===== src/rtl/load_store_unit.sv =====
// RV32I load/store unit: byte-address loads/stores onto a word-wide data memory.
// Ports: req_* (valid/ready request), rsp_* (one-cycle response), mem_* (memory side).
module load_store_unit #(
  parameter int ADDR_WIDTH = 32,
  parameter int MEM_WORDS  = 2048
) (
  input  logic                  clk,
  input  logic                  rst,
  input  logic                  req_valid,
  output logic                  req_ready,
  input  logic                  req_we,
  input  logic [2:0]            req_funct3,
  input  logic [ADDR_WIDTH-1:0] req_addr,
  input  logic [ADDR_WIDTH-1:0] req_wdata,
  output logic                  rsp_valid,
  output logic [ADDR_WIDTH-1:0] rsp_rdata,
  output logic                  rsp_err,
  output logic                  mem_r_en,
  output logic                  mem_wr_en,
  output logic [ADDR_WIDTH-1:0] mem_addr,
  output logic [ADDR_WIDTH-1:0] mem_wdata,
  input  logic [ADDR_WIDTH-1:0] mem_rdata
);
  localparam int AW = ADDR_WIDTH;
  localparam logic [AW-1:0] MW = AW'(MEM_WORDS);

  typedef enum logic [2:0] {
    S_IDLE, S_LD_ACC, S_RMW_RD, S_RMW_WR, S_ST_WR, S_RESP
  } state_t;

  state_t state_q, state_d;
  logic          we_q, we_d;
  logic [2:0]    f3_q, f3_d;
  logic [AW-1:0] addr_q, addr_d;
  logic [AW-1:0] wdata_q, wdata_d;
  logic [AW-1:0] merge_q, merge_d;
  logic [AW-1:0] rdata_q, rdata_d;
  logic          err_q, err_d;

  logic          accept, f3_ok, misal, oor, bad;
  logic [4:0]    sh;
  logic [AW-1:0] lane, mask, wsh, merged;

  assign req_ready = (state_q == S_IDLE) & ~rst;
  assign accept    = req_valid & req_ready;

  assign f3_ok = req_we
    ? (req_funct3 inside {3'b000, 3'b001, 3'b010})
    : (req_funct3 inside {3'b000, 3'b001, 3'b010,
                          3'b100, 3'b101});
  assign misal = ((req_funct3[1:0] == 2'b01) & req_addr[0])
               | ((req_funct3[1:0] == 2'b10) & (|req_addr[1:0]));
  // No wrap: any word index beyond the memory is an error.
  assign oor   = {2'b00, req_addr[AW-1:2]} >= MW;
  assign bad   = ~f3_ok | misal | oor;

  // Little-endian lane shift; also positions store data/mask.
  assign sh     = {addr_q[1:0], 3'b000};
  assign lane   = mem_rdata >> sh;
  assign mask   = (f3_q[0] ? AW'(32'hFFFF) : AW'(32'hFF)) << sh;
  assign wsh    = wdata_q << sh;
  assign merged = (merge_q & ~mask) | (wsh & mask);

  assign mem_addr  = {2'b00, addr_q[AW-1:2]};
  assign rsp_rdata = rdata_q;
  assign rsp_err   = err_q;

  always_comb begin
    state_d   = state_q;
    we_d      = we_q;
    f3_d      = f3_q;
    addr_d    = addr_q;
    wdata_d   = wdata_q;
    merge_d   = merge_q;
    rdata_d   = rdata_q;
    err_d     = err_q;
    rsp_valid = 1'b0;
    mem_r_en  = 1'b0;
    mem_wr_en = 1'b0;
    mem_wdata = '0;
    unique case (state_q)
      S_IDLE: begin
        if (accept) begin
          we_d    = req_we;
          f3_d    = req_funct3;
          addr_d  = req_addr;
          wdata_d = req_wdata;
          err_d   = bad;
          rdata_d = '0;
          unique case (1'b1)
            bad:                 state_d = S_RESP;
            ~bad & ~req_we:      state_d = S_LD_ACC;
            ~bad & req_we &
              (req_funct3[1:0] == 2'b10):
                                 state_d = S_ST_WR;
            default:             state_d = S_RMW_RD;
          endcase
        end
      end
      S_LD_ACC: begin
        mem_r_en = 1'b1;
        unique case (f3_q)
          3'b000:  rdata_d = {{(AW-8){lane[7]}}, lane[7:0]};
          3'b001:  rdata_d = {{(AW-16){lane[15]}}, lane[15:0]};
          3'b100:  rdata_d = {{(AW-8){1'b0}}, lane[7:0]};
          3'b101:  rdata_d = {{(AW-16){1'b0}}, lane[15:0]};
          default: rdata_d = mem_rdata;
        endcase
        state_d = S_RESP;
      end
      S_RMW_RD: begin
        mem_r_en = 1'b1;
        merge_d  = mem_rdata;
        state_d  = S_RMW_WR;
      end
      S_RMW_WR: begin
        mem_wr_en = 1'b1;
        mem_wdata = merged;
        state_d   = S_RESP;
      end
      S_ST_WR: begin
        mem_wr_en = 1'b1;
        mem_wdata = wdata_q;
        state_d   = S_RESP;
      end
      S_RESP: begin
        rsp_valid = 1'b1;
        state_d   = S_IDLE;
      end
      default: state_d = S_IDLE;
    endcase
  end

  always_ff @(posedge clk or posedge rst) begin
    if (rst) begin
      state_q <= S_IDLE;
      we_q    <= 1'b0;
      f3_q    <= '0;
      addr_q  <= '0;
      wdata_q <= '0;
      merge_q <= '0;
      rdata_q <= '0;
      err_q   <= 1'b0;
    end else begin
      state_q <= state_d;
      we_q    <= we_d;
      f3_q    <= f3_d;
      addr_q  <= addr_d;
      wdata_q <= wdata_d;
      merge_q <= merge_d;
      rdata_q <= rdata_d;
      err_q   <= err_d;
    end
  end
endmodule


===== config.mk =====
export PLATFORM = ihp-sg13g2
export DESIGN_NAME = load_store_unit
export DESIGN_NICKNAME = d
export VERILOG_FILES = /design/src/rtl/load_store_unit.sv
export SDC_FILE = /design/constraint.sdc
export NUM_CORES = 1
export LEC_CHECK = 0
export BUFFER_PORTS_ARGS = -buffer_cell sg13g2_buf_2
export CELL_PAD_IN_SITES_DETAIL_PLACEMENT = 1
export CELL_PAD_IN_SITES_GLOBAL_PLACEMENT = 2
export CORE_MARGIN = 22
export CORE_UTILIZATION = 37
export DETAILED_ROUTE_END_ITERATION = 10
export GPL_TIMING_DRIVEN = 0
export PLACE_DENSITY = 0.81
export RECOVER_POWER = 50
export SYNTH_ARGS = -nofsm -noshare
export SYNTH_HDL_FRONTEND = slang
export SYNTH_SLANG_ARGS = --single-unit

===== constraint.sdc =====
create_clock -name clk -period 3.5 [get_ports clk]
set_clock_uncertainty 0.15 [all_clocks]
set_input_delay 0.175 -clock clk [delete_from_list [all_inputs] [get_ports clk]]
set_output_delay 0.175 -clock clk [all_outputs]
set_load 0.1 [all_outputs]

==> metrics.csv, run 1 <==
stage;metric;value;unit
logic_synthesis;yosysWarnings;1;
clock_network;htree_num_levels;5;
sta;min_period_over_period;77.4;%
logic_synthesis;synth_ff_type;dfrbpq_1;
logic_synthesis;muxShareOfSynthArea;18.7;%
logic_synthesis;ys_ff_latch;135;
power;p_leak;1.09;uW
sta;setup_viol;0;
critical_path;timing.rr.start;state_q[0]$_DFFE_PP0P_;
critical_path;startpoint_type;flop;
global_routing;overflow;0;
clock_network;cts.clk_slew.worst_paths;20;ps
sta;fmax;369;MHz
critical_path;ff2ff_setup_slack;1020;ps
clock_network;cts_root_buf;buf_8;
power;ir_drop;0.0106;V
clock_network;clkSinkCount;135;
die;core.rowCount;49;
logic_synthesis;avgSynthCellArea;19.8;um2
logic_synthesis;syn_inst;657;
critical_path;worstPathRequired;3170;ps
worst_hold_path;whs_path_depth;2;
layout;drive_above_1_share;21.3;%
global_routing;grt_pass1_wl;60800;um
power;powerDensity;488;nW/um2
critical_path;crit_path_top_delay_cell;dlygate4sd3_1;
placement;post-place-ws;1410;ps
detailed_routing;dr.pass1.iters;5;
detailed_routing;vias_per_cell;6.09;
logic_synthesis;synth_comb_area_leader;multiplexers;
detailed_routing;wl;41600;um
critical_path;max_stage_delay;370;ps
critical_path;crit_chain;dlygate4sd3_1, buf_1, nand3b_1, buf_2, buf_1, buf_1, buf_1, o21ai_1, buf_2;
critical_path;arrival;2380;ps
die;well_tap_count;0;
layout;final_cell_mix;buf_1 (172), buf_2 (154), dfrbpq_1 (135), mux2_1 (133), dlygate4sd3_1 (105);
die;boundaryPins;204;
sta;drv_fanout;1;
layout;multiInputGateArea;5230;um2
logic_synthesis;ys_seq_area_share;50.9;%
detailed_routing;drt_drc_violations_left;0;
critical_path;r2r_end;addr_q[2]$_DFFE_PP0P_;
placement;dp_cells;920;
layout;finalNonFillerCells;1080;
placement;place_hpwl;32200;um
layout;nFillCells;2213;
clock_network;cts-buffers-inserted;49;
layout;syn_to_final_growth;40.6;%
critical_path;cp-end-kind;primary output;
die;die_w;231;um
logic_synthesis;synth_top_cells_by_area;dfrbpq_1 (51%), mux2_1 (19%), o21ai_1 (3.6%), nand2_1 (2.8%), a22oi_1 (2.8%);
die;initial_core_util;37.5;%
worst_hold_path;min-delay-start;rsp_rdata[3]$_DFFE_PP0P_;
sta;rsz0062_at_grt;no;
detailed_routing;wl_per_cell;38.5;um
logic_synthesis;synth_compound_area_share;10.3;%
placement;io_buffers;201;
run_status;violations;fanout limit;
placement;gp_congestion;0.548;
worst_hold_path;min_to;rsp_rdata[3]$_DFFE_PP0P_;
critical_path;path_common_cell;buf_1;
global_routing;track_usage;10.3;%
critical_path;worstSetupPathType;reg2out;
global_routing;grt_pass1_vias;7350;
job;max_cap_violations;0;
sta;hold_viol;0;
layout;antenna_cells;0;
clock_network;cts_max_path_buffers;3;
logic_synthesis;ys_types;35;
die;die_h;231;um
detailed_routing;ant_nets;0;
clock_network;cts_resized;0;
detailed_routing;vias;6582;
sta;relSlewSlack;81.5;%
critical_path;crit_path_max_fanout;8;
sta;drv_slew;0;
logic_synthesis;yosys.area_share.simple;11.4;%
sta;worst_slack;790;ps
detailed_routing;drtIter0Drc;318;
logic_synthesis;yosys.area_share.xor_xnor;0;%
layout;layout_commonest_cell;buf_1;
global_routing;antenna_found_initial;0;
logic_synthesis;yosys.area.top_type;dfrbpq_1;
global_routing;grt_max_degree;17;
worst_hold_path;hp-class;reg2reg;
clock_network;cts_tree;done;
critical_path;cp_top_family;buffers and inverters;
run_status;outcome;finished, violations left;
logic_synthesis;syn_area;13000;um2
clock_network;post-cts-setup-buffers;0;
layout;seq_area;6610;um2
sta;worst_pin_slew;464;ps
layout;final_nets;1178;
clock_network;clk_latency;370;ps
critical_path;r2r_cells;10;
die;die-area;53600;um2
critical_path;critPathBufInv;7;
logic_synthesis;synth_top_area_share;50.9;%
die;coreArea;34700;um2
sta;period_minus_slack;2710;ps
[power by group]
| part | switching (uW) | internal, uW |
|---|---|---|
| Combinational | 2690 | 1170 |
| Sequential | 252 | 2860 |
| Clock | 584 | 1360 |
| Total | 3520 | 5390 |
[metal layers]
layer | vias up | global-route usage [%] | routed length [um]
Metal4 | 4 | 0 | 300
Metal3 | 68 | 16.1 | 18200
Metal2 | 3253 | 26.3 | 23100
Metal5 | - | 0 | 10
Metal1 | 3257 | - | -
[cell usage after synthesis (2+ instances only)]
cell type and n:
buf_2 18, o21ai_1 52, and2_1 15, or3_1 8, a21oi_1 26, nor2b_1 5, and4_1 2, buf_1 36
nand3_1 8, nor4_1 5, dfrbpq_1 135, nor2b_2 2, nor3_1 5, inv_1 15, nor2_2 4, nand2_1 51
a21o_1 11, nand3b_1 3, and3_1 13, buf_4 16, mux2_1 133, buf_16 4, buf_8 9, nand2b_1 17
a22oi_1 34, or2_1 8, nor2_1 7, a221oi_1 8
[cell families (layout without fill, tap and decap cells)]
kind of cell	after synthesis	count (layout)
other cells	1	2
simple gates	158	158
buf+inv	98	520
mux	134	134
flops	135	135
compound gates	131	131
[state kept, by name, summed over array words and instances (netlist names)]
name / cells
rsp_err: 1
state_q: 3
merge_q: 32
f3_q: 3
wdata_q: 32
rsp_rdata: 32
addr_q: 32
[tightest hold or removal path, stage by stage, from the launching register on]
cell and delay (ps):
dfrbpq_1 170, nand3_1 40, o21ai_1 40
[repair_timing]
item                                   in CTS  in global routing
hold buffers                              104                  0
endpoints found under the hold margin     134                  0
setup endpoints to repair                   0                  0
[through the flow]
stage | TNS [ps] | total power [uW] | util, % | area [um2] | hold slack (ps)
4_1_cts | 0 | 9010 | 53.4 | 18500 | 142
6_report | 0 | 8910 | 52.7 | 18300 | 136
5_1_grt | 0 | 9260 | 52.7 | 18300 | 159
3_5_place_dp | 0 | 6950 | 44.0 | 15300 | 136
3_3_place_gp | -52400 | 6860 | 42.8 | 14800 | 122
2_1_floorplan | 0 | 5970 | - | 13000 | 147
[how the worst max path moves through the flow]
stage          cells after the start                      to  slack [ps]                    from
3_3_place_gp                       5  state_q[1]$_DFFE_PP0P_        -520                     rst
4_1_cts                            9           mem_wdata[21]        1010   addr_q[0]$_DFFE_PP0P_
6_report                           9           mem_wdata[22]         790  state_q[0]$_DFFE_PP0P_
3_5_place_dp                       9           mem_wdata[21]        1410   addr_q[0]$_DFFE_PP0P_
5_1_grt                            9           mem_wdata[21]         610  state_q[0]$_DFFE_PP0P_
2_1_floorplan                      4  state_q[1]$_DFFE_PP0P_         500                     rst
[layout make-up]
cell class	count	share of cell area (%)
Multi-Input combinational cell	423	28.6
Sequential cell	135	36.2
Tie cell	2	0.0794
Buffer	83	5.13
Timing Repair Buffer	366	21.1
Clock buffer	49	8.23
Clock inverter	7	0.209
Inverter	15	0.447
No activity file was read; power rests on OpenSTA's default activity.
==> run 2, diff against run 1 <==
- CORE_UTILIZATION: 37 -> 33
- PLACE_DENSITY: 0.81 -> 0.76
- clock period: 3.5 -> 2.3 ns (I/O delays scaled with it)
==> run 2 against run 1 <==
  * The run still ends with fanout limit unresolved
  * Combinational power is 53% higher
  * Critical path type is now reg2reg
  * Global-route usage is 0.82 points lower
  * Die area is 9.8% higher
  * Clock-buffer cell count stayed put
  * First-iteration DRC count is 5.7% lower
  * Via count is 0.61% lower
  * Power is 53% higher
  * Core utilization is 5.5 points lower
  * Critical endpoint is now addr_q[6]$_DFFE_PP0P_
  * Largest power group unchanged
  * Critical path depth is 1 higher
==> metrics.csv, run 2 (synthesized netlist as in run 1, its figures left out) <==
stage;metric;value;unit
run_status;outcome;finished, violations left;
run_status;violations;fanout limit;
detailed_routing;wl_metal3;18600;um
detailed_routing;vias_per_cell;6.05;
layout;fin_util;47.2;%
sta;worst_pin_slew;457;ps
clock_network;post-cts-setup-buffers;0;
global_routing;antenna_found_initial;0;
power;ir_drop;0.0136;V
clock_network;clk_latency;370;ps
critical_path;startpoint_type;flop;
detailed_routing;vias;6542;
power;combPwrFrac;43.2;%
detailed_routing;drtIter0Drc;300;
global_routing;overflow;0;
power;powerDensity;741;nW/um2
power;power.switching;5380;uW
power;power;13600;uW
die;die_w;242;um
sta;fmax;460;MHz
placement;place_hpwl;32600;um
sta;rsz0062_at_grt;no;
worst_hold_path;hp-class;reg2reg;
global_routing;grt_pass1_wl;60300;um
sta;hold_viol;0;
clock_network;clkSinkCount;135;
critical_path;critPathCapture;addr_q[6]$_DFFE_PP0P_;
layout;final_cell_mix;buf_1 (165), buf_2 (147), dfrbpq_1 (135), mux2_1 (133), dlygate4sd3_1 (103);
clock_network;cts.clk_slew.worst_paths;30;ps
placement;io_buffers;201;
layout;drive_above_1_share;22.3;%
power;p_leak;1.35;uW
power;p_int;8250;uW
detailed_routing;wl_metal2;22400;um
layout;final_nets;1179;
detailed_routing;dr.pass1.iters;4;
layout;layout_commonest_cell;buf_1;
die;die-area;58800;um2
critical_path;crit_path_max_fanout;8;
die;core.rowCount;52;
global_routing;grt_pass1_vias;7253;
critical_path;arrival;2270;ps
power;switching_share;39.5;%
layout;syn_to_final_growth;41.5;%
global_routing;use_metal4;0.374;%
global_routing;metal3_usage;15.0;%
clock_network;cts-buffers-inserted;49;
critical_path;cp-end-kind;flop;
sta;period_minus_slack;2170;ps
critical_path;setup.worst_path.start;state_q[0]$_DFFE_PP0P_;
global_routing;track_usage;9.49;%
global_routing;grt_busiest_layer;Metal2;
clock_network;htree_num_levels;5;
die;die_h;242;um
sta;relSlewSlack;81.8;%
sta;drv_fanout;1;
layout;antenna_cells;0;
critical_path;ff2ff_setup_slack;130;ps
detailed_routing;drt_drc_violations_left;0;
power;power_frac_seq;34.9;%
clock_network;cts_max_path_buffers;3;
clock_network;cts_root_buf;buf_8;
power;p_clk_share;21.9;%
die;boundaryPins;204;
critical_path;worstPathRequired;2400;ps
placement;gp_congestion;0.527;
global_routing;grt_max_degree;17;
critical_path;r2r_end;addr_q[6]$_DFFE_PP0P_;
sta;setup_viol;0;
die;initial_core_util;33.4;%
detailed_routing;ant_nets;0;
critical_path;timing.rr.start;state_q[0]$_DFFE_PP0P_;
detailed_routing;wl_per_cell;38.9;um
sta;drv_slew;0;
detailed_routing;wl_metal4;1040;um
critical_path;worstSetupPathType;reg2reg;
clock_network;cts_tree;done;
critical_path;r2r_cells;10;
job;max_cap_violations;0;
global_routing;metal2_usage;23.6;%
die;coreArea;39000;um2
sta;min_period_over_period;94.5;%
detailed_routing;wl;42000;um
die;well_tap_count;0;
==> run 2: through the flow <==
| step | std cells | setup WS (ps) | hold slack (ps) | TNS, ps | instance area, um2 |
|---|---|---|---|---|---|
| global placement | 859 | -171 | 122 | -987 | 14800 |
| floorplan | 658 | 423 | 92.2 | 0 | 13000 |
| CTS | 1081 | 2.39 | 125 | 0 | 18600 |
| finish | 1081 | 127 | 132 | 0 | 18400 |
| global route | 1081 | 5.60 | 119 | 0 | 18400 |
| detailed placement | 922 | 267 | 125 | 0 | 15300 |
==> run 2: how the worst min path moves through the flow <==
stage	cells past startpoint	startpoint	slack, ps	to
final	2	rsp_err$_DFFE_PP0P_	130	rsp_err$_DFFE_PP0P_
after global routing	3	req_addr[8]	120	addr_q[8]$_DFFE_PP0P_
after CTS	3	req_addr[7]	120	addr_q[7]$_DFFE_PP0P_
after detailed placement	2	rsp_err$_DFFE_PP0P_	120	rsp_err$_DFFE_PP0P_
after global placement	2	rsp_err$_DFFE_PP0P_	120	rsp_err$_DFFE_PP0P_
after floorplan	2	mem_rdata[26]	90	rsp_rdata[26]$_DFFE_PP0P_
==> run 2: cell type report <==
| cell class | count | area, um2 |
|---|---|---|
| Buffer | 83 | 954 |
| Clock buffer | 49 | 1500 |
| Clock inverter | 7 | 38.1 |
| Fill cell | 2557 | 20600 |
| Inverter | 15 | 83.5 |
| Multi-Input combinational cell | 423 | 5230 |
| Sequential cell | 135 | 6610 |
| Tie cell | 2 | 14.5 |
| Timing Repair Buffer | 367 | 3950 |
==> run 2: worst max-delay path: stages (launching register included) <==
cell and delay, ps:
dfrbpq_1 190, buf_8 80, buf_1 150, nor4_1 110, nand2_1 60, buf_1 130
buf_1 160, buf_1 380, buf_16 170, buf_1 250, mux2_1 220
==> run 2: power by group through the flow <==
stage | sequential, uW | clock, uW | combinational (uW)
floorplan | 5400 | 0 | 3680
global placement | 4770 | 0 | 5670
detailed placement | 4770 | 0 | 5820
CTS | 4760 | 2990 | 5990
global route | 4830 | 3120 | 6210
finish | 4750 | 2980 | 5890
==> run 2: timing repair <==
item                                    4_1_cts  5_1_grt
hold buffers                                103        0
hold endpoints to repair                    135        0
pin swaps                                     0        0
endpoints found under the setup margin       12       19
gates resized for setup                      11       13
cloned                                        0        0
==> run 2: routing by layer <==
metal,share of wire [%],up-vias
Metal1,-,3263
Metal4,2.5,0
Metal5,0,-
Metal3,44,98
Metal2,53,3181
==> run 3, diff against run 2 <==
- CORE_MARGIN: 22 -> not set
==> run 3 against run 2 <==
  * The run still ends with fanout limit unresolved
  * Hold slack gained 2.4 ps
  * Power barely moved
  * Global-route usage rose by 0.59 points
  * Wire length decreased by 0.41%
  * Core utilization increased by 0.17 points
  * Setup slack lost 4.6 ps
  * Cell area increased by 0.12%
  * Die area fell by 7.3%
  * Clock power is essentially flat
  * Flip-flop and latch count is the same
  * Critical path type is now reg2out
  * Largest power group unchanged
==> metrics.csv, run 3 (synthesized netlist as in run 1, its figures left out) <==
stage;metric;value;unit
sta;hold_viol;0;
critical_path;startpoint_type;flop;
placement;place_hpwl;31900;um
power;powerDensity;740;nW/um2
sta;rsz0062_at_grt;no;
detailed_routing;ant_nets;0;
global_routing;grt_pass1_vias;7169;
clock_network;cts_tree;done;
global_routing;antenna_found_initial;0;
placement;gp_congestion;0.518;
sta;worst_pin_slew;453;ps
layout;syn_to_final_growth;41.7;%
run_status;violations;fanout limit;
sta;worst_slack;122;ps
clock_network;post-cts-setup-buffers;0;
placement;io_buffers;201;
critical_path;worstPathRequired;2040;ps
sta;drv_fanout;1;
sta;period_minus_slack;2180;ps
placement;post-place-ws;251;ps
die;boundaryPins;204;
sta;relSlewSlack;81.9;%
clock_network;cts_root_buf;buf_8;
run_status;outcome;finished, violations left;
detailed_routing;dr.pass1.iters;4;
die;core.rowCount;52;
detailed_routing;wl;41900;um
die;die_w;233;um
sta;fmax;459;MHz
critical_path;crit_path_max_fanout;8;
global_routing;grt_max_degree;17;
sta;setup_viol;0;
global_routing;grt_pass1_wl;60000;um
clock_network;cts.clk_slew.worst_paths;20;ps
die;coreArea;38900;um2
critical_path;cp_top_family;buffers and inverters;
detailed_routing;wl_per_cell;38.9;um
sta;finalSetupTns;0;ps
critical_path;critPathBufInv;7;
critical_path;crit_path_top_delay_cell;dfrbpq_1;
critical_path;cp-end-kind;primary output;
die;die_h;233;um
global_routing;overflow;0;
worst_hold_path;hp-class;reg2reg;
power;p_leak;1.35;uW
critical_path;arrival;1910;ps
die;initial_core_util;33.4;%
clock_network;htree_num_levels;5;
clock_network;cts-buffers-inserted;49;
power;ir_drop;0.00821;V
sta;drv_slew;0;
die;die-area;54500;um2
layout;layout_commonest_cell;buf_1;
clock_network;clk_latency;370;ps
die;well_tap_count;0;
global_routing;track_usage;10.1;%
detailed_routing;drtIter0Drc;310;
detailed_routing;vias_per_cell;6.13;
clock_network;cts_max_path_buffers;3;
layout;antenna_cells;0;
critical_path;max_stage_delay;210;ps
layout;drive_above_1_share;22.7;%
job;max_cap_violations;0;
clock_network;clkSinkCount;135;
detailed_routing;drt_drc_violations_left;0;
sta;min_period_over_period;94.7;%
detailed_routing;vias;6607;
critical_path;crit_chain;buf_4, buf_2, buf_4, buf_2, buf_1, buf_2, a21oi_1, o21ai_1, buf_4;
critical_path;worstSetupPathType;reg2out;
layout;final_cell_mix;buf_1 (156), buf_2 (148), dfrbpq_1 (135), mux2_1 (133), dlygate4sd3_1 (103);
layout;final_nets;1175;
run 3: cell count changes in the layout (fill, tap and decap cells not counted), sizes merged:
cell / change
buf: -4
run 3: where the power goes:
group / total, uW / internal, uW / switching (uW)
Combinational: 5910 / 1830 / 4090
Sequential: 4740 / 4350 / 385
Clock: 2980 / 2070 / 908
Total: 13600 / 8250 / 5380
run 3: cell type report:
| class | count | area, um2 |
|---|---|---|
| fillers | 2538 | 20500 |
| clock buffers | 49 | 1500 |
| multi-input cells | 423 | 5230 |
| flip-flops and latches | 135 | 6610 |
| inverters | 15 | 81.6 |
| clock inverters | 7 | 38.1 |
| tie cells | 2 | 14.5 |
| repair buffers | 363 | 3910 |
| plain buffers | 83 | 1020 |
run 3: through the flow:
stage               hold WS, ps  cell area, um2  total power, uW  util (%)  instances
finish                      134           18400            13600      47.4       1077
global route               91.7           18400            14200      47.4       1077
CTS                         124           18500            13700      47.7       1077
detailed placement          130           15300            10600      39.3        918
global placement            123           14800            10400      38.2        859
floorplan                  92.2           13000             9070         -        658
run 3: tightest hold or removal path: stages (launching register included):
cell and delay [ps]:
dfrbpq_1 170, nand2_1 40, o21ai_1 40
run 3: what timing repair did:
action	4_1_cts	5_1_grt
cloned	0	0
hold buffers	103	0
setup endpoints to repair	10	18
resized for setup	11	11
hold endpoints to repair	135	0
run 3: final timing paths:
path / from / end / slack [ps] / cells after the start
max: addr_q[0]$_DFFE_PP0P_ / mem_wdata[21] / 120 / 9
min: rsp_rdata[0]$_DFFE_PP0P_ / rsp_rdata[0]$_DFFE_PP0P_ / 130 / 2
max reg2reg: state_q[0]$_DFFE_PP0P_ / wdata_q[15]$_DFFE_PP0P_ / 250 / 10
min reg2reg: rsp_rdata[0]$_DFFE_PP0P_ / rsp_rdata[0]$_DFFE_PP0P_ / 130 / 2
max in group asynchronous: rst / merge_q[10]$_DFFE_PP0P_ / 820 / 7
min in group asynchronous: rst / addr_q[29]$_DFFE_PP0P_ / 620 / 5
run 3: per-layer routing:
layer   global-route usage (%)  wire length, um  vias up
Metal3                    15.5            18100      122
Metal1                       -                -     3248
Metal5                       0                0        -
Metal2                    25.8            22600     3237
Metal4                   0.176             1180        0
